File: config.mk
export PLATFORM = asap7
export DESIGN_NAME = if_fetch
export DESIGN_NICKNAME = d
export VERILOG_FILES = /design/src/rtl/if_fetch.sv
export SDC_FILE = /design/constraint.sdc
export NUM_CORES = 1
export LEC_CHECK = 0
export BUFFER_PORTS_ARGS = -buffer_cell BUFx2_ASAP7_75t_R
export CORE_ASPECT_RATIO = 0.75
export CORE_MARGIN = 1
export CORE_UTILIZATION = 45
export CORNER = WC
export DETAILED_ROUTE_END_ITERATION = 8
export PLACE_DENSITY = 0.77
export SYNTH_ARGS = -nofsm -noshare
export SYNTH_HDL_FRONTEND = slang
export SYNTH_SLANG_ARGS = --single-unit
File: constraint.sdc
# times in ps, capacitances in fF
create_clock -name clk -period 465 [get_ports clk]
set_clock_uncertainty 5 [all_clocks]
set_input_delay 69.75 -clock clk [delete_from_list [all_inputs] [get_ports clk]]
set_output_delay 69.75 -clock clk [all_outputs]
set_load 0.5 [all_outputs]
File: src/rtl/if_fetch.sv
// -----------------------------------------------------------------------------
// if_fetch
//
// Instruction-fetch stage of the single-issue core. Holds the program counter,
// fetches one instruction word per instruction through a req/ack handshake
// with timeout-and-retry, hands the word to decode with a one-cycle
// IF_kick_up token, then waits for the retire token (WB_kick_up) before
// stepping the PC sequentially or to the resolved branch target. Only one
// instruction is ever in flight.
//
// Parameters:
//   RESET_PC       PC loaded on reset.
//   FETCH_TIMEOUT  FETCH cycles without ack before a retry (2..255).
//
// Ports:
//   clk            clock, all state updates on posedge
//   reset          synchronous active-high reset
//   imem_req       fetch request, high only in FETCH
//   imem_addr      fetch address, always equal to pc
//   imem_ack       memory presents valid imem_rdata this cycle
//   imem_rdata     fetched instruction word
//   instruction    registered instruction word for decode
//   pc             address of the instruction being fetched or held
//   IF_kick_up     one-cycle token: instruction is new and valid
//   WB_kick_up     retire token from the last stage
//   branch_taken   sampled with WB_kick_up, selects branch_target
//   branch_target  next PC when branch_taken
//   fetch_fault    sticky misaligned-PC fault
//
// Configuration macro:
//   IF_MISALIGN_TRAP_EN  when defined, a misaligned next PC halts the stage
//                        and raises fetch_fault; when undefined the next PC
//                        is force-aligned and fetch_fault is tied low.
// -----------------------------------------------------------------------------
module if_fetch #(
  parameter logic [31:0] RESET_PC      = 32'h0000_0000,
  parameter int unsigned FETCH_TIMEOUT = 16
) (
  input  logic        clk,
  input  logic        reset,
  output logic        imem_req,
  output logic [31:0] imem_addr,
  input  logic        imem_ack,
  input  logic [31:0] imem_rdata,
  output logic [31:0] instruction,
  output logic [31:0] pc,
  output logic        IF_kick_up,
  input  logic        WB_kick_up,
  input  logic        branch_taken,
  input  logic [31:0] branch_target,
  output logic        fetch_fault
);

  typedef enum logic [2:0] {
    IDLE  = 3'd0,
    FETCH = 3'd1,
    RETRY = 3'd2,
    ISSUE = 3'd3,
    WAIT  = 3'd4,
    HALT  = 3'd5
  } state_t;

  localparam logic [7:0] TIMEOUT_LAST = 8'(FETCH_TIMEOUT - 1);

  state_t      state;
  logic [7:0]  timeout_cnt;
  logic [31:0] next_pc;

  // Candidate PC for the WAIT exit; the +4 wraps naturally modulo 2^32.
  assign next_pc = branch_taken ? branch_target : (pc + 32'd4);

  // The request is a pure decode of the state register, so a reset always
  // drops it on the same edge the state returns to IDLE.
  assign imem_req  = (state == FETCH);
  assign imem_addr = pc;

`ifdef IF_MISALIGN_TRAP_EN
  logic fault_q;
  assign fetch_fault = fault_q;
`else
  assign fetch_fault = 1'b0;
`endif

  // Main fetch sequencer. IF_kick_up is registered and raised on the edge
  // that accepts the ack, so it is high exactly during the ISSUE cycle.
  // An ack that lands on the last timeout cycle is still accepted because
  // the ack test comes first.
  always_ff @(posedge clk) begin
    if (reset) begin
      state       <= IDLE;
      pc          <= RESET_PC;
      instruction <= 32'h0000_0000;
      IF_kick_up  <= 1'b0;
      timeout_cnt <= 8'd0;
`ifdef IF_MISALIGN_TRAP_EN
      fault_q     <= 1'b0;
`endif
    end else begin
      IF_kick_up <= 1'b0;
      case (state)
        IDLE: begin
          state <= FETCH;
        end

        FETCH: begin
          if (imem_ack) begin
            instruction <= imem_rdata;
            timeout_cnt <= 8'd0;
            IF_kick_up  <= 1'b1;
            state       <= ISSUE;
          end else if (timeout_cnt == TIMEOUT_LAST) begin
            timeout_cnt <= 8'd0;
            state       <= RETRY;
          end else begin
            timeout_cnt <= timeout_cnt + 8'd1;
          end
        end

        // One idle cycle with the request dropped; a late ack is discarded.
        RETRY: begin
          state <= FETCH;
        end

        ISSUE: begin
          state <= WAIT;
        end

        WAIT: begin
          if (WB_kick_up) begin
`ifdef IF_MISALIGN_TRAP_EN
            pc <= next_pc;
            if (next_pc[1:0] != 2'b00) begin
              fault_q <= 1'b1;
              state   <= HALT;
            end else begin
              state <= FETCH;
            end
`else
            pc    <= {next_pc[31:2], 2'b00};
            state <= FETCH;
`endif
          end
        end

        // Parked until reset; every output holds its value.
        HALT: begin
          state <= HALT;
        end

        default: begin
          state <= IDLE;
        end
      endcase
    end
  end

endmodule

[Word level (Yosys, flattened, before mapping)]
Cells that the tools add are included.
Word-level totals
  register bits after elaboration: 74
  latch bits: 0
  bits in writable memories: 0
  ROM bits: 0
  input port bits: 69
  output and inout port bits: 99
  logic and storage cells: 30
  memories: 0
Cells by class
  add/subtract/negate cells: 2
  $mul: 0
  divide/modulo/power cells: 0
  $lt $le $gt $ge: 0
  equality and inequality tests: 8
  shift operators: 0
  mux-type cells: 8
  bitwise logic cells: 1
  reductions and logical operators: 6
Operators by type and width (number)
  $add 32x3->32 const B: 1
  $mux 32: 1
  $mux 8: 2
  $pmux 3 s5: 1
  $mux 3: 3
  $add 8x1->8 const B: 1
  $eq 8x4->1 const B: 1
  $eq 3x2->1 const B: 2
  $eq 3x3->1 const B: 2
  $reduce_and 2->1: 3
  $reduce_or 2->1: 2
  $eq 3x1->1 const B: 1
  $logic_not 3->1: 1
  $ne 3x1->1 const B: 1
  $ne 2x2->1 const B: 1
  $mux 1: 1
  $not 1->1: 1

[Longest topological paths before layout]
Gate-level depths: netlist (run 1).
  depth after elaboration: 4
  depth in mapped cells: 8
  depth with buffers taken out: 5

[Least setup slack after synthesis (run 1)]
No wires, ideal clock.
  path kind: flip-flop to flip-flop
  from: register pc[2] (netlist: imem_addr[2])
  to: register pc[29] (netlist: imem_addr[29])
  setup time: 27.3 ps
  arrival: 450.8 ps
  data required time: 432.7 ps
  path slack: -18.1 ps
  stages on the path, launching flop included: 9
  path buffers: 3
  period minus slack after synthesis: 483.1 ps
  cells stage by stage: DFFHQNx1 -> OR5x1 -> BUFx6f -> OR5x1 -> BUFx6f -> OR4x1 -> NAND2x1 -> AO32x1 -> BUFx3
Between the ends
  longest elaborated chain between the ends: 2
RTL lines
  from (decl): RTL line 46  | output logic [31:0] pc,
  from (signal assigned): RTL line 139  | pc <= {next_pc[31:2], 2'b00};
  $add 32x3->32: RTL line 70  | assign next_pc = branch_taken ? branch_target : (pc + 32'd4);
  $mux 32: RTL line 70
No other way between the ends.
A chain may end at the register's enable or synchronous reset.

[Worst setup path in the final report (run 1)]
  from: register pc[2] (netlist: imem_addr[2])
  to: register pc[31] (netlist: imem_addr[31])
Same word-level chain as after synthesis.

==> results_dict.tcl, run 1 <==
set metrics [dict create \
    period_share_pct 98.03 \
    ys_seq_area_share_pct 36.44 \
    tns_ps 0 \
    grt_pass1_vias 4913 \
    synth_area_leaders "DFFHQNx1 36%, AO22x1 8.6%, BUFx2 7.8%" \
    cts_buffers 9 \
    viasPerCell 6.827 \
    cts_tree "done" \
    outcome "finished clean" \
    root_buffer "BUFx4" \
    ant_nets 0 \
    grt_start_max_net_pins 41 \
    p_leak_uw 1.015 \
    path_max_fanout 5 \
    rsz0062_at_grt "false" \
    wl_um 1474 \
    cts_buffer_depth 2 \
    fin_cells 751 \
    wl_per_cell_um 1.963 \
    worstMarginPinSlew_ps 167.4 \
    gr-total-overflow 0 \
    fmax_mhz 2194 \
    fp.dieW_um 15.25 \
    synth.top_cell.area_share_pct 36.44 \
    yosys_register_bits 74 \
    drc 0 \
    final_util_pct 58.81 \
    die_h_um 11.94 \
    dp_hpwl_um 1125 \
    ys_top_cells_by_count "79 x INVx1, 74 x DFFHQNx1, 63 x BUFx2, 39 x AO22x1, 30 x AO21x1" \
    clock_sinks 74 \
    yosysMostFrequentCell "INVx1" \
    setup_viol 0 \
    hold_violations 0 \
    drive_gt1_share_pct 47.13 \
    critPathLaunchType "flop" \
    period_needed_ps 455.9 \
    final_max_slew_viol_count 0 \
    initial_utilization_pct 46.24 \
    clk_latency_ps 93 \
    rows 36 \
    netlist_area_um2 59.22 \
    place.gp.congestion 0.5492 \
    vias 5127 \
    antenna_cells 0 \
    dieArea_um2 182.0 \
    synth_cell_types 34 \
    power_per_cell_area_nw_per_um2 4091 \
    ios 168 \
    ir_worst_vdd_mv 1.966 \
    syn_area_per_cell_um2 0.1206 \
    final_area_um2 75.32 \
    dpl_cell_area_um2 70.01 \
    slew_headroom_pct 47.68 \
    dp_cells 690 \
    yosys.area.top_type "DFFHQNx1" \
    yosysWarnings 1 \
    grt_pass1_wl_um 2266 \
    dr.first_iter.drc_count 104 \
    globalRouteTotalUtil_pct 9.765 \
    maxCapViolCount 0 \
    htreeDepth 3 \
    holdCritPathClass "primary input to flop" \
    worst_ep_arrival_time_ps 544 \
    fin_nets 743 \
    portBuffers 160 \
    required_ps 553 \
    crit_path_end_kind "flop" \
    firstDrtPassIters 4 \
    path_class "flop to flop" \
    area_growth_pct 27.18 \
    clkTransAtPathRegs_ps 35 \
    fillers 652 \
    synth_cells 491 \
    ys_async_sr_fraction_pct 0 \
    synth_ff_type "DFFHQNx1" \
    core_area_um2 128.1 \
    whs_ps 16.64 \
]
-- critical path, cell delays in order, from the launching register on --
cell and delay (ps):
DFFHQNx1 84, OR5x1 90, BUFx3 40, OR5x1 69, OR3x2 68, OA211x2 55
OR3x1 45
-- where the power goes --
group | switching, uW | leakage (uW) | internal (uW) | total [uW]
combinational | 19.9 | 0.792 | 23.2 | 43.9
sequential | 2.28 | 0.190 | 156 | 158
clock | 51.4 | 0.0332 | 54.7 | 106
total | 73.6 | 1.02 | 234 | 308
-- flip-flops by register name, indices dropped and copies added, names as in the netlist --
name         cells
timeout_cnt      8
state            3
IF_kick_up       1
instruction     32
imem_addr       30
-- cells by family (layout without fill, tap and decap cells) --
kind of cell           count (synthesis)  in the layout  synth area share (%)
buffers and inverters                152            336                 15.83
flip-flops                            74             74                 36.44
other                                  1              5               0.07386
XOR/XNOR                               4              4                 1.083
AO/OA/AOI/OAI                        140            140                 27.30
AND/OR/NAND/NOR                      120            120                 19.28
-- layout by cell type, fill, tap and decap left out --
cell,instances
AOI221x1,1
AND4x1,1
INVx2,1
OR5x1,5
TIELOx1,5
OA21x2,25
OR4x1,21
AOI211x1,2
OR5x2,2
XOR2x2,3
BUFx6f,1
OA31x2,1
AO22x1,39
AO22x2,1
BUFx10,3
NOR3x1,5
OA211x2,6
INVx3,1
NOR2x1,10
AOI21x1,7
BUFx4,9
AND3x1,13
OR3x1,23
INVx1,78
OR2x2,10
DFFHQNx1,74
BUFx2,231
AO32x1,13
NAND2x1,17
BUFx3,10
OAI21x1,9
AO21x1,30
OAI22x1,2
AND2x2,10
XNOR2x2,1
AO221x1,4
OR3x2,3
INVx5,1
BUFx4f,1
-- final timing paths --
| path | from | end | slack, ps | cells past startpoint |
|---|---|---|---|---|
| worst min register to register | instruction[11] | instruction[11] | 93 | 2 |
| worst max register to register | imem_addr[2] | imem_addr[31] | 9 | 6 |
| worst min-delay path | branch_target[8] | imem_addr[8] | 17 | 3 |
| worst max-delay path | imem_addr[2] | imem_addr[31] | 9 | 6 |
-- cell type report --
class | count | area (um^2) | area share, %
clock inverter | 2 | 0.1750 | 0.2323
multi-input combinational | 264 | 28.27 | 37.53
timing repair buffer | 241 | 17.79 | 23.62
tie | 5 | 0.2187 | 0.2904
sequential | 74 | 21.58 | 28.65
tap | 72 | 2.100 | 2.787
inverter | 79 | 3.470 | 4.607
clock buffer | 14 | 1.720 | 2.284
-- timing repair --
item | CTS | global route
setup buffers | 4 | 9
endpoints found under the hold margin | 32 | 0
endpoints found under the setup margin | 2 | 9
hold buffers | 32 | 0
cloned | 0 | 0
gates resized for setup | 3 | 2
pin swaps | 2 | 5
-- layer usage --
layer	wire length, um	vias up	share of wire (%)	global-route usage [%]
M7	0	-	0	0
M6	0	0	0	0
M5	101	0	6.9	3.712
M4	206	117	14	5.469
M3	654	421	44	18.11
M2	512	2569	35	20.80
M1	-	2020	-	-
-- metrics by stage --
| step | power (uW) | setup WS [ps] |
|---|---|---|
| floorplan | 187.8 | -12.36 |
| global placement | 201.5 | 11.49 |
| detailed placement | 202.1 | 4.656 |
| CTS | 308.1 | 2.027 |
| global route | 316.3 | 0.1549 |
| finish | 308.1 | 9.146 |
(Power assumes the default switching activity.)
==> run 2: changes to the inputs <==
--- a/config.mk
+++ b/config.mk
@@ -11,7 +11,7 @@
 export CORE_UTILIZATION = 45
 export CORNER = WC
 export DETAILED_ROUTE_END_ITERATION = 8
-export PLACE_DENSITY = 0.77
+export PLACE_DENSITY = 0.87
 export SYNTH_ARGS = -nofsm -noshare
 export SYNTH_HDL_FRONTEND = slang
 export SYNTH_SLANG_ARGS = --single-unit
==> results_dict.tcl, run 2 (synthesis results as in run 1) <==
set metrics [dict create \
    grt_start_max_net_pins 41 \
    portBuffers 160 \
    power_per_cell_area_nw_per_um2 4232 \
    cts_buffers 9 \
    reg2regPathDepth 6 \
    rrSetupSlack_ps 1 \
    worstMarginPinSlew_ps 165.5 \
    area_growth_pct 26.54 \
    dieArea_um2 182.0 \
    p_sw_share_pct 25.52 \
    min_to "imem_addr[8]" \
    p_sw_uw 80.94 \
    ir_worst_vdd_mv 2.052 \
    crit_path_end_kind "flop" \
    layout_commonest_cell "BUFx2" \
    min_path_cells 3 \
    required_ps 530 \
    clkTransAtPathRegs_ps 38 \
    root_buffer "BUFx4" \
    whs_ps 12.58 \
    p_leak_uw 1.007 \
    ios 168 \
    setup_viol 0 \
    fp.dieW_um 15.25 \
    internal-power_uw 235.2 \
    fmax_mhz 2156 \
    ant_nets 0 \
    cts_buffer_depth 2 \
    dp_cells 687 \
    worst_ep_arrival_time_ps 529 \
    dpl_cell_area_um2 69.85 \
    antenna_cells 0 \
    fin_nets 736 \
    vias 5227 \
    largest_reg_flops 32 \
    fin_cells 744 \
    cts_tree "done" \
    grt_pass1_wl_um 2339 \
    rr_endpoint "imem_addr[17]" \
    wl_per_cell_um 2.051 \
    htreeDepth 3 \
    clk_latency_ps 95 \
    tns_ps 0 \
    gr-total-overflow 0 \
    period_needed_ps 463.7 \
    drc 0 \
    grt_pass1_vias 5120 \
    dp_hpwl_um 1116 \
    firstDrtPassIters 4 \
    globalRouteTotalUtil_pct 10.05 \
    slew_headroom_pct 48.29 \
    final_max_slew_viol_count 0 \
    p_total_uw 317.2 \
    initial_utilization_pct 46.24 \
    wl_um 1526 \
    regMostFlops "instruction" \
    path_max_fanout 7 \
    drive_gt1_share_pct 46.28 \
    layout_common_cells "228 x BUFx2, 78 x INVx1, 74 x DFFHQNx1, 39 x AO22x1, 30 x AO21x1" \
    maxCapViolCount 0 \
    core_area_um2 128.1 \
    place.gp.congestion 0.5642 \
    hold_violations 0 \
    die_h_um 11.94 \
    clock_sinks 74 \
    holdCritPathClass "primary input to flop" \
    period_share_pct 99.73 \
    final_area_um2 74.94 \
    hp-start "branch_target[8]" \
    outcome "finished clean" \
    combPwrFrac_pct 14.1 \
    r2r-start "imem_addr[2]" \
    clkPwrFrac_pct 36.2 \
    viasPerCell 7.026 \
    critPathLaunchType "flop" \
    dr.first_iter.drc_count 105 \
    path_class "flop to flop" \
    rows 36 \
    rsz0062_at_grt "true" \
    seqPwrFrac_pct 49.7 \
]
==> run 2: cell types whose count changed in the layout (fill, tap and decap cells not counted), sizes merged <==
cell and change:
INV +3, BUF -10
==> run 2: final cells by class <==
type	instances	area [um^2]
fillers	615	53.13
multi-input cells	264	28.24
flip-flops and latches	74	21.58
repair buffers	234	17.26
inverters	79	3.470
well taps	72	2.100
clock buffers	11	1.560
clock inverters	5	0.5103
tie cells	5	0.2187
==> run 2: how the worst max path moves through the flow <==
stage | from | end | slack [ps] | cells after the start
floorplan | imem_addr[2] | imem_addr[29] | -12 | 8
global placement | imem_addr[2] | imem_addr[17] | 10 | 6
detailed placement | imem_addr[2] | imem_addr[17] | 8 | 6
CTS | imem_addr[2] | imem_addr[17] | 0.5 | 6
global route | imem_addr[2] | imem_addr[17] | -7 | 6
finish | imem_addr[2] | imem_addr[17] | 1 | 6
==> run 2: routing by layer <==
layer	share of wire [%]	track usage [%]	wire, um
M7	0	0	0
M2	31	19.82	479
M4	13	4.025	195
M6	0	0	0
M3	47	20.46	723
M5	8.3	4.957	127
==> run 2: metrics by stage <==
| step | worst slack (ps) | util [%] |
|---|---|---|
| 2_1_floorplan | -12.36 | - |
| 3_3_place_gp | 10.05 | 54.54 |
| 3_5_place_dp | 7.693 | 54.54 |
| 4_1_cts | 0.4997 | 58.11 |
| 5_1_grt | -7.275 | 58.52 |
| 6_report | 1.277 | 58.52 |
==> run 2: worst max-delay path, cell delays in order (launching register included) <==
cell      delay, ps
DFFHQNx1         85
OR5x1            98
OR5x1           102
BUFx3            49
OR3x1            45
AO21x1           36
AOI21x1          19
==> run 2: what timing repair did <==
item                                   in CTS  in global routing
hold buffers                               32                  0
pin swaps                                   0                  2
resized for setup                           1                  1
endpoints found under the hold margin      32                  0
setup buffers                               2                  7
setup endpoints to repair                   1                  4
==> run 2: power by group through the flow <==
stage	registers (uW)	clock network [uW]	logic, uW
5_1_grt	158	120	47.0
6_report	158	115	44.7
3_5_place_dp	164	0	38.1
2_1_floorplan	164	0	23.8
4_1_cts	158	116	42.5
3_3_place_gp	164	0	37.4
